### src/rtl/mem_stage_pkg.sv
// Shared types and constants for the memory pipeline stage and its wait counter.
package mem_stage_pkg;

    localparam int DATA_W      = 32;
    localparam int REG_W       = 5;
    localparam int CNT_W       = 4;
    localparam int TIMEOUT_DEF = 15;

    typedef enum logic {
        S_IDLE = 1'b0,
        S_WAIT = 1'b1
    } state_t;

    function automatic logic is_word_aligned(input logic [DATA_W-1:0] addr);
        return addr[1:0] == 2'b00;
    endfunction

endpackage

### src/rtl/mem_timeout_ctr.sv
// Bus wait counter: cleared when an access is issued, counts unacknowledged WAIT cycles.
module mem_timeout_ctr
    import mem_stage_pkg::*;
#(
    parameter int TIMEOUT = TIMEOUT_DEF
)
(
    input  logic clk,
    input  logic rst_n,
    input  logic i_clear,
    input  logic i_enable,
    output logic o_expired
);

    logic [CNT_W-1:0] r_count;

    always_ff @(posedge clk or negedge rst_n) begin
        if (!rst_n) begin
            r_count <= '0;
        end else if (i_clear) begin
            r_count <= '0;
        end else if (i_enable) begin
            r_count <= r_count + 1'b1;
        end
    end

    // Expiry is seen on the TIMEOUT-th WAIT cycle, i.e. while the count still reads TIMEOUT-1.
    assign o_expired = (r_count == CNT_W'(TIMEOUT - 1));

endmodule

### src/rtl/mem_stage.sv
// MEM pipeline stage: issues data-memory accesses, stalls upstream while waiting,
// and loads the MEM/WB register on completion, misalignment or bus timeout.
module mem_stage
    import mem_stage_pkg::*;
#(
    parameter int TIMEOUT = TIMEOUT_DEF
)
(
    input  logic              clk,
    input  logic              rst_n,
    input  logic              i_in_valid,
    input  logic              i_flush,
    input  logic              i_mem_read_in,
    input  logic              i_mem_write_in,
    input  logic              i_mem_to_reg_in,
    input  logic              i_reg_write_in,
    input  logic [DATA_W-1:0] i_alu_result,
    input  logic [DATA_W-1:0] i_store_data,
    input  logic [REG_W-1:0]  i_write_reg,
    output logic              o_stall,
    output logic              o_dmem_req,
    output logic              o_dmem_we,
    output logic [DATA_W-1:0] o_dmem_addr,
    output logic [DATA_W-1:0] o_dmem_wdata,
    input  logic [DATA_W-1:0] i_dmem_rdata,
    input  logic              i_dmem_ack,
    output logic              o_wb_valid,
    output logic              o_reg_write_out,
    output logic              o_mem_to_reg_out,
    output logic [DATA_W-1:0] o_read_data,
    output logic [DATA_W-1:0] o_alu_out,
    output logic [REG_W-1:0]  o_write_reg_out,
    output logic              o_misalign_err,
    output logic              o_bus_err
);

    state_t              r_state;
    logic [DATA_W-1:0]   r_dmem_addr;
    logic [DATA_W-1:0]   r_dmem_wdata;
    logic                r_dmem_we;
    logic                r_cap_reg_write;
    logic                r_cap_mem_to_reg;
    logic [REG_W-1:0]    r_cap_write_reg;
    logic                r_wb_valid;
    logic                r_reg_write_out;
    logic                r_mem_to_reg_out;
    logic [DATA_W-1:0]   r_read_data;
    logic [DATA_W-1:0]   r_alu_out;
    logic [REG_W-1:0]    r_write_reg_out;
    logic                r_misalign_err;
    logic                r_bus_err;

    logic w_memop;
    logic w_aligned;
    logic w_in_wait;
    logic w_issue;
    logic w_expired;

    assign w_memop   = i_in_valid & (i_mem_read_in | i_mem_write_in);
    assign w_aligned = is_word_aligned(i_alu_result);
    assign w_in_wait = (r_state == S_WAIT);
    assign w_issue   = (r_state == S_IDLE) & w_memop & w_aligned & ~i_flush;

    mem_timeout_ctr #(.TIMEOUT(TIMEOUT)) u_timeout_ctr (
        .clk       (clk),
        .rst_n     (rst_n),
        .i_clear   (w_issue),
        .i_enable  (w_in_wait & ~i_dmem_ack),
        .o_expired (w_expired)
    );

    // Gated by rst_n so the stall drops the instant reset asserts, even with a memop still presented.
    assign o_stall    = rst_n & (w_issue | (w_in_wait & ~i_dmem_ack));
    assign o_dmem_req = w_in_wait;

    always_ff @(posedge clk or negedge rst_n) begin
        if (!rst_n) begin
            r_state          <= S_IDLE;
            r_dmem_addr      <= '0;
            r_dmem_wdata     <= '0;
            r_dmem_we        <= 1'b0;
            r_cap_reg_write  <= 1'b0;
            r_cap_mem_to_reg <= 1'b0;
            r_cap_write_reg  <= '0;
            r_wb_valid       <= 1'b0;
            r_reg_write_out  <= 1'b0;
            r_mem_to_reg_out <= 1'b0;
            r_read_data      <= '0;
            r_alu_out        <= '0;
            r_write_reg_out  <= '0;
            r_misalign_err   <= 1'b0;
            r_bus_err        <= 1'b0;
        end else begin
            r_wb_valid     <= 1'b0;
            r_misalign_err <= 1'b0;
            r_bus_err      <= 1'b0;
            case (r_state)
                S_IDLE: begin
                    if (w_memop && !i_flush && !w_aligned) begin
                        r_wb_valid       <= 1'b1;
                        r_reg_write_out  <= 1'b0;
                        r_mem_to_reg_out <= i_mem_to_reg_in;
                        r_read_data      <= '0;
                        r_alu_out        <= i_alu_result;
                        r_write_reg_out  <= i_write_reg;
                        r_misalign_err   <= 1'b1;
                    end else if (w_issue) begin
                        // Read+write together behaves as a store that never writes the register file.
                        r_dmem_addr      <= i_alu_result;
                        r_dmem_wdata     <= i_store_data;
                        r_dmem_we        <= i_mem_write_in;
                        r_cap_reg_write  <= i_reg_write_in & ~(i_mem_read_in & i_mem_write_in);
                        r_cap_mem_to_reg <= i_mem_to_reg_in;
                        r_cap_write_reg  <= i_write_reg;
                        r_state          <= S_WAIT;
                    end else begin
                        r_wb_valid       <= i_in_valid & ~i_flush;
                        r_reg_write_out  <= i_reg_write_in;
                        r_mem_to_reg_out <= i_mem_to_reg_in;
                        r_read_data      <= '0;
                        r_alu_out        <= i_alu_result;
                        r_write_reg_out  <= i_write_reg;
                    end
                end
                S_WAIT: begin
                    if (i_dmem_ack) begin
                        r_wb_valid       <= 1'b1;
                        r_reg_write_out  <= r_cap_reg_write;
                        r_mem_to_reg_out <= r_cap_mem_to_reg;
                        r_read_data      <= r_dmem_we ? '0 : i_dmem_rdata;
                        r_alu_out        <= r_dmem_addr;
                        r_write_reg_out  <= r_cap_write_reg;
                        r_state          <= S_IDLE;
                    end else if (w_expired) begin
                        r_wb_valid       <= 1'b1;
                        r_reg_write_out  <= 1'b0;
                        r_mem_to_reg_out <= r_cap_mem_to_reg;
                        r_read_data      <= '0;
                        r_alu_out        <= r_dmem_addr;
                        r_write_reg_out  <= r_cap_write_reg;
                        r_bus_err        <= 1'b1;
                        r_state          <= S_IDLE;
                    end
                end
                default: r_state <= S_IDLE;
            endcase
        end
    end

    assign o_dmem_we        = r_dmem_we;
    assign o_dmem_addr      = r_dmem_addr;
    assign o_dmem_wdata     = r_dmem_wdata;
    assign o_wb_valid       = r_wb_valid;
    assign o_reg_write_out  = r_reg_write_out;
    assign o_mem_to_reg_out = r_mem_to_reg_out;
    assign o_read_data      = r_read_data;
    assign o_alu_out        = r_alu_out;
    assign o_write_reg_out  = r_write_reg_out;
    assign o_misalign_err   = r_misalign_err;
    assign o_bus_err        = r_bus_err;

endmodule

### config.mk
export PLATFORM = ihp-sg13g2
export DESIGN_NAME = mem_stage
export DESIGN_NICKNAME = d
export VERILOG_FILES = /design/src/rtl/mem_stage_pkg.sv /design/src/rtl/mem_timeout_ctr.sv /design/src/rtl/mem_stage.sv
export SDC_FILE = /design/constraint.sdc
export NUM_CORES = 1
export LEC_CHECK = 0
export BUFFER_PORTS_ARGS = -buffer_cell sg13g2_buf_2
export CAP_MARGIN = 20
export CELL_PAD_IN_SITES_DETAIL_PLACEMENT = 0
export CELL_PAD_IN_SITES_GLOBAL_PLACEMENT = 2
export CORE_MARGIN = 20
export CORE_UTILIZATION = 35
export DETAILED_ROUTE_END_ITERATION = 12
export GPL_TIMING_DRIVEN = 0
export PLACE_DENSITY_LB_ADDON = 0.3
export SYNTH_ARGS = -nofsm -noshare
export SYNTH_HDL_FRONTEND = slang
export SYNTH_HIERARCHICAL = 1
export SYNTH_SLANG_ARGS = --single-unit
### constraint.sdc
create_clock -name clk -period 1.3 [get_ports clk]
set_input_delay 0 -clock clk [delete_from_list [all_inputs] [get_ports clk]]
set_output_delay 0 -clock clk [all_outputs]
set_load 0.05 [all_outputs]
# Yosys cells after proc, flatten, opt, wreduce, memory -nomap -nowiden

Index checks and enable logic that the tools add are counted.

$add $sub $neg: 1
Eq/ne operators: 3
Reduce and logical (&&, ||, !) cells: 8
Mux-type cells: 42
Bitwise logic cells: 16

Operators with widths:

| cell                  | number |
|---|---|
| $mux W32              | 9 |
| $pmux W32 S2          | 2 |
| $mux W1               | 20 |
| $mux W5               | 4 |
| $pmux W5 S2           | 1 |
| $and A1 B1 Y1         | 9 |
| $mux W4               | 2 |
| $pmux W1 S2           | 4 |
| $ne A3 B2 Y1 const B  | 2 |
| $not A1 Y1            | 5 |
| $add A4 B1 Y4 const B | 1 |
| $eq A4 B4 Y1 const B  | 1 |
| $reduce_and A3 Y1     | 1 |
| $logic_and A1 B1 Y1   | 2 |
| $logic_not A1 Y1      | 2 |
| $logic_not A2 Y1      | 1 |
| $or A1 B1 Y1          | 2 |
| $reduce_and A2 Y1     | 1 |
| $reduce_bool A2 Y1    | 1 |

Register bits after elaboration: 151
Output and inout bits: 141
Bits of input ports: 110

# Depth between registers and ports, before layout

Gate-level depths: netlist of run 1.

Depth in word-level cells: 8
Mapped depth: 7
Gate-level depth less buffers: 5

# By module

The synthesis of run 1 kept the hierarchy.

By module, submodules not included:

| module          | instances | area an instance (um2) | cells each | seq. area each (um2) |
|---|---|---|---|---|
| mem_stage       | 1         | 11336.3                | 410        | 7201.4 |
| mem_timeout_ctr | 1         | 330.2                  | 17         | 196.0 |

# Worst setup path before layout of run 1

Ideal clock, no wire load.

Path type: reg2reg
Start point: reg r_state (netlist: o_dmem_req)
End point: reg r_alu_out[0] (netlist: o_alu_out[0])
Required time: 1177 ps
Path slack: 82 ps
Setup time: 123 ps
Buffers on the path: 3
Data arrival time: 1095 ps
Cell stages (with the launch flop): 8
Cell sequence: dfrbpq_1 buf_4 nor2b_2 nand2b_1 nand2b_2 buf_16 buf_16 mux2_1

Longest elaborated chain between the ends: 6

RTL lines:

| item                               | RTL line         | source |
|---|---|---|
| start: declaration                 | mem_stage.sv:37  | `state_t r_state;` |
| start signal: assignment           | mem_stage.sv:78  | `r_state <= S_IDLE;` |
| start signal: assignment           | mem_stage.sv:115 | `r_state <= S_WAIT;` |
| start signal: assignment           | mem_stage.sv:133 | `r_state <= S_IDLE;` |
| $not A1 Y1 (no source line)        | -                |  |
| $and A1 B1 Y1 (3 in series)        | mem_stage.sv:62  | `assign w_issue = (r_state == S_IDLE) & w_memop & w_aligned & ~i_flush;` |
| $ne A3 B2 Y1 (no source line)      | -                |  |
| $reduce_and A2 Y1 (no source line) | -                |  |
| end signal: assignment             | mem_stage.sv:104 | `r_alu_out <= i_alu_result;` |
| end signal: assignment             | mem_stage.sv:121 | `r_alu_out <= i_alu_result;` |
| end signal: assignment             | mem_stage.sv:131 | `r_alu_out <= r_dmem_addr;` |
| end: declaration                   | mem_stage.sv:48  | `logic [DATA_W-1:0] r_alu_out;` |

Several ways; a longest one is shown, not always the timed one.
A chain may end at the register's enable or synchronous reset.

# Final worst setup path of run 1

Start point: in i_alu_result[0]
End point: out o_stall

Longest elaborated chain between the ends: 5

RTL lines:

| item                        | RTL line            | source |
|---|---|---|
| start: declaration          | mem_stage.sv:17     | `input logic [DATA_W-1:0] i_alu_result,` |
| $logic_not A2 Y1            | mem_stage_pkg.sv:15 | `return addr[1:0] == 2'b00;` |
| $and A1 B1 Y1 (2 in series) | mem_stage.sv:62     |  |
| via w_issue                 | mem_stage.sv:56     | `logic w_issue;` |
| $or A1 B1 Y1                | mem_stage.sv:73     | `assign o_stall = rst_n & (w_issue \| (w_in_wait & ~i_dmem_ack));` |
| $and A1 B1 Y1               | mem_stage.sv:73     |  |
| end: declaration            | mem_stage.sv:20     | `output logic o_stall,` |

The timed path passes the listed nets, and every way through them passes these cells.

==> summary.md, run 1 <==
| Metric | Value |
|---|---|
| Final #Nets | `1023` |
| Cells after DPL | `about 730` |
| Mux cell area share after synthesis | `0.226` |
| Dominant synthesized flop cell | `dfrbpq_1` |
| RSZ-0062 raised after global routing | `yes` |
| Max Freq | `between 700 and 800 MHz` |
| Ys Warns | `4` |
| Tap cell count | `0` |
| Post-Route Skew | `0.00459 ns` |
| Most frequent cell after synthesis | `dfrbpq_1` |
| Syn Nets | `~540` |
| Initial Utilization | `0.360` |
| Leak Pwr | `1080 nW` |
| Worst path required time | `~1.3 ns` |
| # rows | `between 40 and 50` |
| Compound-Gate Fraction of Synth Area | `0.0397` |
| Pins over their fanout limit | `1` |
| Total congestion overflow | `0` |
| CTS Buffer Depth | `3` |
| Post-synth top area share | `0.634` |
| Final setup fails | `1` |
| Crit path max fanout | `5` |
| Number of max-cap violations | `0` |
| Failing checks | `fanout limit, setup timing` |
| Pwr Total | `15.4 mW` |
| CTS buffer count | `49` |
| CTS tree | `done` |
| Avg Cell Area, Syn | `roughly 27 sq um` |
| Final worst setup slack | `-0.0270 ns` |
| Vias in the first global route | `~5700` |
| Status | `finished, violations left` |
| Synthesized flop and latch total | `151` |
| RR Endpoint | `o_dmem_addr[25]$_DFFE_PN0P_` |
| CTS clk-pin slew, worst paths | `roughly 0.03 ns` |
| Clock Root Buffer | `buf_8` |
| Metal3 WL | `13.3 mm` |
| Metal4 wire length | `~210 microns` |
| Clk sinks | `around 150` |
| Simple-gate share of the synthesized area | `0.0471` |
| Core Area | `0.0324 sq mm` |
| Hold WS | `roughly 0.013 ns` |
| DP Wirelength | `~23 mm` |
| Critical Path Source | `i_alu_result[0]` |
| Setup crit end | `o_stall` |
| RePlAce Congestion | `about 0.60` |
| Peak VDD IR | `around 7.5 mV` |
| HP Class | `in -> async` |
| Port bufs | `250` |
| Multi-input combinational cell area | `0.00370 sq mm` |
| Most instantiated cells after synthesis | `dfrbpq_1, mux2_1, and2_1` |
| P&R area growth vs syn | `56.1%` |
| Total die area | `between 0.04 and 0.05 sq mm` |
| Die span in y | `approximately 220 microns` |
| Worst setup EP type | `output port` |
| Via count | `about 5000` |
| Final hold vios | `0` |
| Max transition margin | `0.904` |
| R2R Setup Slk | `approximately 0.020 ns` |
| Fillers | `between 1500 and 2000` |
| Largest family of logic cells by synthesized area | `multiplexers` |
| Share of layout cells above drive strength 1 | `0.378` |
| Setup TNS | `-0.0270 ns` |
| Non-Filler Instances | `roughly 900` |
| Worst-Margin Slew | `roughly 0.24 ns` |
| Area contributors post-synth | `dfrbpq_1, mux2_1, a21o_1` |
| Vias per cell | `between 5 and 6` |
| Xor and xnor fraction of the mapped netlist area | `0.00498` |
| Fin crit share | `1.02` |
| WL per Instance | `around 33 microns` |
| DR pass1 iterations | `4` |
| Worst-Skew Late Latency | `0.37 ns` |
| Synth Instances | `roughly 430` |
| Largest net degree at the start of global routing | `17` |
| Synth Cell Area | `approximately 0.012 sq mm` |
| Ports | `about 250` |
| CTS H-tree depth | `5` |
| Area leader, netlist | `dfrbpq_1` |
| Seq/Total Area, Yosys | `0.634` |
| Initial antenna violation count | `0` |
| Antenna Cells | `0` |
| Die W | `223 microns` |
| DR DRC count | `0` |
| Register area | `about 0.0074 sq mm` |
| Routed WL | `~30 mm` |
| Number of library cell types mapped by synthesis | `27` |
| First-pass GRT wire length | `between 40 and 50 mm` |
| Startpoint types | `primary input` |
| CP Class | `in -> out` |
| Iter 0 DRT Violations | `around 140` |
| Tmin final | `1.33 ns` |
| Pins Over Slew Limit | `0` |
| Cells on worst reg2reg path | `8` |
| GR Util All Layers | `0.0805` |
| Final Util | `0.562` |
| Reg2reg start | `o_dmem_req$_DFF_PN0_` |
| Power Density | `846 mW/mm^2` |
| Worst EP arrival | `~1.3 ns` |
| Metal2 Routed Length | `approximately 17 mm` |
| Routed Antenna Nets | `0` |
through the flow:
stage / area, sq um / setup WS (ns)
6_report: 18200 / -0.0270
5_1_grt: 18200 / -0.156
4_1_cts: 18000 / -0.102
3_5_place_dp: 14300 / -0.735
3_3_place_gp: 13900 / -0.814
2_1_floorplan: 11700 / 0.0815
worst min path at each step:
stage | startpoint | endpoint | slack [ns] | cells past startpoint
2_1_floorplan | rst_n | o_alu_out[0]$_DFFE_PN0P_ | 0.1 | 0
3_3_place_gp | i_reg_write_in | r_cap_reg_write$_DFFE_PN0P_ | 0.18 | 3
3_5_place_dp | i_reg_write_in | r_cap_reg_write$_DFFE_PN0P_ | 0.19 | 3
4_1_cts | rst_n | r_cap_write_reg[3]$_DFFE_PN0P_ | 0.02 | 2
5_1_grt | rst_n | r_cap_write_reg[3]$_DFFE_PN0P_ | 0.03 | 2
6_report | rst_n | r_cap_write_reg[3]$_DFFE_PN0P_ | 0.01 | 2
power breakdown:
part           internal (mW)  switching, mW
Combinational           1.11           1.59
Clock                   3.66           1.60
Sequential              7.16          0.278
Total                   11.9           3.47
cells by family (layout without fill, tap and decap cells):
group | count (synthesis) | count (layout)
simple gates | 58 | 58
xor+xnor | 4 | 4
mux | 145 | 145
flops | 151 | 151
compound gates | 38 | 38
buf+inv | 31 | 524
metal layers:
layer | GRT usage | part of all wire
Metal2 | 0.201 | 0.55
Metal3 | 0.129 | 0.44
Metal4 | 0 | 0.0068
Metal5 | 0 | 0
critical path, stage by stage:
cell and delay (ns):
buf_2 0.05, dlygate4sd3_1 0.38, or2_1 0.13, nor4_2 0.15, buf_4 0.14, buf_16 0.08, buf_16 0.06, buf_16 0.06
buf_16 0.06, o21ai_1 0.05, inv_1 0.06, buf_8 0.10
final cells by class:
type,instances,share of cell area
clock buffers,49,0.0826
clock inverters,9,0.00269
repair buffers,437,0.274
inverters,6,0.00179
plain buffers,23,0.0289
flip-flops and latches,151,0.406
multi-input cells,245,0.203
layout by cell type (no fill, tap or decap), types with 3 or more instances in the layout:
master         synthesis  final
a21o_1                32     32
and2_1                33     33
buf_1                  5     57
buf_16                 5     28
buf_2                  5    262
buf_4                  1      6
buf_8                  9     46
dfrbpq_1             151    150
dlygate4sd3_1          0    110
inv_1                  6     15
mux2_1               145    145
nand2_1                4      4
nand3_1                3      3
nor2_1                 6      6
o21ai_1                3      3
xor2_1                 3      3
what timing repair did:
action | 4_1_cts | 5_1_grt
setup buffers | 7 | 21
endpoints found under the setup margin | 116 | 93
endpoints found under the hold margin | 144 | 0
resized for setup | 38 | 26
hold buffers | 110 | 0
pin swaps | 2 | 2
No activity file was read; power rests on OpenSTA's default activity.
==> run 2: changes to the inputs <==
Settings changed: ABC_CLOCK_PERIOD_IN_PS from default to 1300, SKIP_CTS_REPAIR_TIMING from default to 1.
==> run 2 against run 1 <==
  * The flow still finishes with violations (fanout limit, setup timing)
  * Register-to-register slack improved by 0.04 ns
  * Via count rose by 0.94%
  * Clock power barely moved
  * Highest routed layer unchanged
  * Count of clock-buffer cells in the layout did not move
==> summary.md, run 2 (synthesis gave the netlist of run 1 again) <==
| Metric | Value |
|---|---|
| Routed WL | `about 30 mm` |
| Routed Antenna Nets | `0` |
| Worst setup EP type | `output port` |
| Ports | `between 200 and 300` |
| Worst-path cell with the longest stage delay | `dfrbpq_2` |
| Peak VDD IR | `roughly 8.3 mV` |
| Via count | `roughly 5000` |
| Sw Share | `0.226` |
| Worst path required time | `1.30 ns` |
| Cell mode on critical path | `buf_16` |
| Tmin final | `around 1.4 ns` |
| DP Wirelength | `22.6 mm` |
| Sequential share of power | `0.483` |
| Worst-Skew Late Latency | `roughly 0.37 ns` |
| Final worst setup slack | `-0.0592 ns` |
| Power Density | `~850 mW/mm^2` |
| CP Class | `reg -> out` |
| Failing checks | `fanout limit, setup timing` |
| Die span in y | `between 200 and 250 microns` |
| Initial antenna violation count | `0` |
| Worst-Margin Slew | `roughly 0.26 ns` |
| Max transition margin | `0.896` |
| WL per Instance | `approximately 33 microns` |
| Crit path max fanout | `7` |
| CP Cell Sequence | `buf_8 -> nor4_2 -> buf_4 -> buf_16 -> buf_16 -> buf_16 -> buf_16 -> o21ai_1 -> inv_1 -> buf_8` |
| Initial Utilization | `0.360` |
| Largest net degree at the start of global routing | `17` |
| Total congestion overflow | `0` |
| Clock group share of total power | `0.342` |
| Worst path top cell family by delay | `buffers and inverters` |
| Internal | `~12 mW` |
| Cells on worst reg2reg path | `8` |
| Tap cell count | `0` |
| Final hold vios | `0` |
| CTS clk-pin slew, worst paths | `~0.030 ns` |
| Core Area | `roughly 0.032 sq mm` |
| Fillers | `~1600` |
| CTS H-tree depth | `5` |
| Share of layout cells above drive strength 1 | `0.373` |
| Antenna Cells | `0` |
| RePlAce Congestion | `between 0.5 and 0.6` |
| Clk sinks | `151` |
| Final #Nets | `slightly above 1000` |
| Die W | `between 200 and 250 microns` |
| CTS tree | `done` |
| CTS buffer count | `roughly 50` |
| CTS Buffer Depth | `3` |
| Pins over their fanout limit | `1` |
| Clock Root Buffer | `buf_8` |
| Port bufs | `250` |
| Worst EP arrival | `approximately 1.4 ns` |
| Crit path largest cell delay | `roughly 0.18 ns` |
| Fin crit share | `1.05` |
| Max Freq | `736 MHz` |
| Final setup fails | `1` |
| Pwr Total | `approximately 15 mW` |
| DR DRC count | `0` |
| Post-Route Skew | `0.00520 ns` |
| RSZ-0062 raised after global routing | `yes` |
| Register area | `0.00740 sq mm` |
| Number of max-cap violations | `0` |
| RR Endpoint | `o_dmem_addr[14]$_DFFE_PN0P_` |
| Final Util | `0.561` |
| Status | `finished, violations left` |
| Logic pwr share | `0.175` |
| Total die area | `approximately 0.050 sq mm` |
| Most common cell after layout, fill and taps aside | `buf_2` |
| Most frequent cells in the layout | `buf_2, dfrbpq_1, mux2_1` |
| P&R area growth vs syn | `55.9%` |
| Pins Over Slew Limit | `0` |
| Startpoint types | `flip-flop` |
| GR Util All Layers | `0.0758` |
| Vias per cell | `between 5 and 6` |
| # rows | `47` |
| Multi-input combinational cell area | `roughly 0.0037 sq mm` |
| Iter 0 DRT Violations | `between 150 and 200` |
| DR pass1 iterations | `4` |
| Vias in the first global route | `~5100` |
| Net switching power | `approximately 3.5 mW` |
| R2R Setup Slk | `roughly 0.06 ns` |
| Reg2reg start | `o_dmem_req$_DFF_PN0_` |
| HP Class | `in -> async` |
| Leak Pwr | `1090 nW` |
| First-pass GRT wire length | `40.9 mm` |
| Crit path buffers/inverters | `8` |
==> run 2: changes by cell type in the layout (fill, tap and decap cells not counted), sizes merged <==
cell | before | now
buf | 399 | 401
==> run 2: metrics by stage <==
| step | instances | setup WS [ns] | hold WS, ns | setup TNS (ns) | instance area [sq um] |
|---|---|---|---|---|---|
| floorplan | 427 | 0.0815 | 0.0970 | 0 | 11700 |
| global placement | 677 | -0.814 | 0.184 | -114.30 | 13900 |
| detailed placement | 727 | -0.735 | 0.189 | -55.15 | 14300 |
| CTS | 785 | -0.945 | -0.205 | -56.73 | 15900 |
| global route | 922 | -0.188 | 0.0298 | -0.697 | 18200 |
| finish | 922 | -0.0592 | 0.00940 | -0.0592 | 18200 |
==> run 2: how the worst max path moves through the flow <==
stage	start	endpoint	depth (start not counted)
CTS	o_dmem_req$_DFF_PN0_	o_stall	11
global route	o_dmem_req$_DFF_PN0_	o_stall	10
detailed placement	o_dmem_req$_DFF_PN0_	o_alu_out[9]$_DFFE_PN0P_	9
finish	o_dmem_req$_DFF_PN0_	o_stall	10
global placement	rst_n	o_dmem_addr[16]$_DFFE_PN0P_	1
floorplan	o_dmem_req$_DFF_PN0_	o_alu_out[0]$_DFFE_PN0P_	7
==> run 2: power by group through the flow <==
| stage | combinational, mW | clock (mW) | sequential [mW] |
|---|---|---|---|
| after floorplan | 0.568 | 0 | 8.46 |
| after global placement | 2.41 | 0 | 7.49 |
| after detailed placement | 2.46 | 0 | 7.47 |
| after CTS | 2.46 | 5.34 | 7.44 |
| after global routing | 2.84 | 5.59 | 7.50 |
| final | 2.70 | 5.27 | 7.44 |
==> run 2: area by class of cell <==
class                      count  share of cell area
multi-input combinational    245               0.203
timing repair buffer         438               0.272
clock buffer                  49              0.0827
buffer                        24              0.0305
sequential                   151               0.407
inverter                       6             0.00180
clock inverter                 9             0.00269
==> run 2: worst register-to-register path, delay by kind of cell (launching register included) <==
kind | cells | stage delay (ns)
buffers and inverters | 6 | 0.67
AND/OR/NAND/NOR | 1 | 0.10
flip-flops | 1 | 0.18
multiplexers | 1 | 0.18
==> run 2: layer usage <==
layer / vias to the layer above / wire length, microns / GRT usage
Metal4: 0 / 310 / 0
Metal3: 53 / 13300 / 0.127
Metal5: - / 0 / 0
Metal2: 2355 / 16500 / 0.181
Metal1: 2617 / - / -
==> run 3: changes to the inputs <==
Settings changed: PLACE_DENSITY from default to 0.8, PLACE_DENSITY_LB_ADDON 0.3 to default.
==> run 3 against run 2 <==
  * The flow still finishes with violations (fanout limit, setup timing)
  * Total power barely moved
  * Flip-flop and latch count did not move
  * Critical path depth did not move
  * Via count fell by 0.24%
  * Clock skew rose by 0.0012 ns
  * Global-route usage fell by 0.11 points
  * Die area did not move
  * Maximum frequency rose by 0.98%
  * Sequential share of layout area rose by 0.17 points
  * Design area fell by 0.41%
  * Worst hold slack improved by 0.075 ns
==> summary.md, run 3 (synthesis gave the netlist of run 1 again) <==
| Metric | Value |
|---|---|
| Status | `finished, violations left` |
| Failing checks | `fanout limit, setup timing` |
| Fillers | `1626` |
| Antenna Cells | `0` |
| HP Class | `in -> reg` |
| Die W | `~220 microns` |
| CTS tree | `done` |
| Leak Pwr | `1090 nW` |
| Final setup fails | `1` |
| Routed Antenna Nets | `0` |
| Tap cell count | `0` |
| Core Area | `between 0.03 and 0.04 sq mm` |
| CP Class | `reg -> out` |
| Ports | `between 200 and 300` |
| Peak VDD IR | `8.93 mV` |
| Die span in y | `around 220 microns` |
| GR Util All Layers | `0.0746` |
| Share of layout cells above drive strength 1 | `0.380` |
| Critical Path Source | `o_dmem_req$_DFF_PN0_` |
| Metal3 WL | `roughly 13 mm` |
| WL per Instance | `approximately 33 microns` |
| Final worst setup slack | `-0.0461 ns` |
| Vias per cell | `between 5 and 6` |
| CTS H-tree depth | `5` |
| Hold WS | `between 0.08 and 0.09 ns` |
| Routed WL | `~30 mm` |
| Hold EP | `o_reg_write_out$_DFFE_PN0P_` |
| Largest net degree at the start of global routing | `17` |
| # rows | `47` |
| Total congestion overflow | `0` |
| Vias in the first global route | `just over 5000` |
| Final Util | `0.559` |
| Metal2 Routed Length | `16.3 mm` |
| Hold Path Stages | `7` |
| Port bufs | `between 200 and 300` |
| CTS clk-pin slew, worst paths | `approximately 0.030 ns` |
| Reg2reg start | `o_dmem_req$_DFF_PN0_` |
| Crit path max fanout | `4` |
| Pins over their fanout limit | `1` |
| Total die area | `just under 0.05 sq mm` |
| First-pass GRT wire length | `between 40 and 50 mm` |
| Max Freq | `743 MHz` |
| Most frequent cells in the layout | `buf_2, dfrbpq_1, mux2_1` |
| Max transition margin | `0.903` |
| DR DRC count | `0` |
| Most common cell after layout, fill and taps aside | `buf_2` |
| CTS Buffer Depth | `3` |
| Post-Route Skew | `0.00644 ns` |
| Worst EP arrival | `between 1 and 1.5 ns` |
| Clock Root Buffer | `buf_8` |
| P&R area growth vs syn | `55.3%` |
| DP Wirelength | `between 20 and 25 mm` |
| Register area | `0.00740 sq mm` |
| Startpoint types | `flip-flop` |
| Number of max-cap violations | `0` |
| Clk sinks | `about 150` |
| Worst-Margin Slew | `approximately 0.24 ns` |
| Fin crit share | `1.04` |
| RePlAce Congestion | `between 0.5 and 0.6` |
| Initial Utilization | `0.360` |
| Metal4 wire length | `roughly 610 microns` |
| Multi-input combinational cell area | `about 0.0037 sq mm` |
| Tmin final | `roughly 1.3 ns` |
| Worst-Skew Late Latency | `roughly 0.37 ns` |
| Power Density | `852 mW/mm^2` |
| DR pass1 iterations | `4` |
| Initial antenna violation count | `0` |
| Cells on worst reg2reg path | `9` |
| Via count | `around 5000` |
| Pins Over Slew Limit | `0` |
| Iter 0 DRT Violations | `153` |
| R2R Setup Slk | `around 0.06 ns` |
| RSZ-0062 raised after global routing | `yes` |
| Worst setup EP type | `output port` |
| CTS buffer count | `49` |
| Hold path start | `i_in_valid` |
| RR Endpoint | `o_dmem_addr[24]$_DFFE_PN0P_` |
| Worst path required time | `approximately 1.3 ns` |
| Final #Nets | `a little over 1000` |
| Final hold vios | `0` |
[run 3: changes by cell type in the layout (fill, tap and decap cells not counted)]
cell,delta
buf_2,+2
dlygate4sd3_1,+1
buf_8,+1
buf_4,+1
buf_1,-14
buf_16,-1
[run 3: critical path: stages, from the launching register on]
cell,delay (ns)
dfrbpq_2,0.19
buf_8,0.08
nor4_2,0.09
buf_4,0.14
buf_16,0.07
buf_16,0.07
buf_16,0.06
buf_16,0.06
o21ai_1,0.06
inv_1,0.07
buf_8,0.09
[run 3: cell type report]
type,instances,share of cell area
Timing Repair Buffer,427,0.267
Buffer,25,0.0332
Sequential cell,151,0.408
Multi-Input combinational cell,245,0.204
Clock inverter,9,0.00270
Clock buffer,49,0.0830
Inverter,6,0.00180
[run 3: stage by stage]
stage | power, mW | cells | TNS (ns) | worst slack [ns] | instance area [sq um]
floorplan | 9.03 | 427 | 0 | 0.0815 | 11700
finish | 15.4 | 912 | -0.0461 | -0.0461 | 18100
detailed placement | 9.94 | 728 | -49.45 | -0.748 | 14300
global route | 15.9 | 912 | -0.148 | -0.146 | 18100
global placement | 9.90 | 677 | -109.92 | -0.764 | 13900
CTS | 15.3 | 786 | -50.55 | -0.768 | 15900
[run 3: worst max path at each step]
stage                                         to  depth (start not counted)
floorplan               o_alu_out[0]$_DFFE_PN0P_                          7
CTS                     o_alu_out[6]$_DFFE_PN0P_                          9
global placement    o_dmem_wdata[30]$_DFFE_PN0P_                          1
finish                                   o_stall                         10
detailed placement      o_alu_out[8]$_DFFE_PN0P_                          9
global route                             o_stall                         10
[run 3: metal layers]
layer,global-route usage,share of wire
Metal3,0.121,0.44
Metal5,0,0.00070
Metal4,0.00107,0.020
Metal2,0.183,0.54
[run 3: where the power goes]
group / internal (mW) / total [mW] / switching [mW]
sequential: 7.16 / 7.44 / 0.279
combinational: 1.10 / 2.70 / 1.60
clock: 3.67 / 5.29 / 1.62
total: 11.9 / 15.4 / 3.50
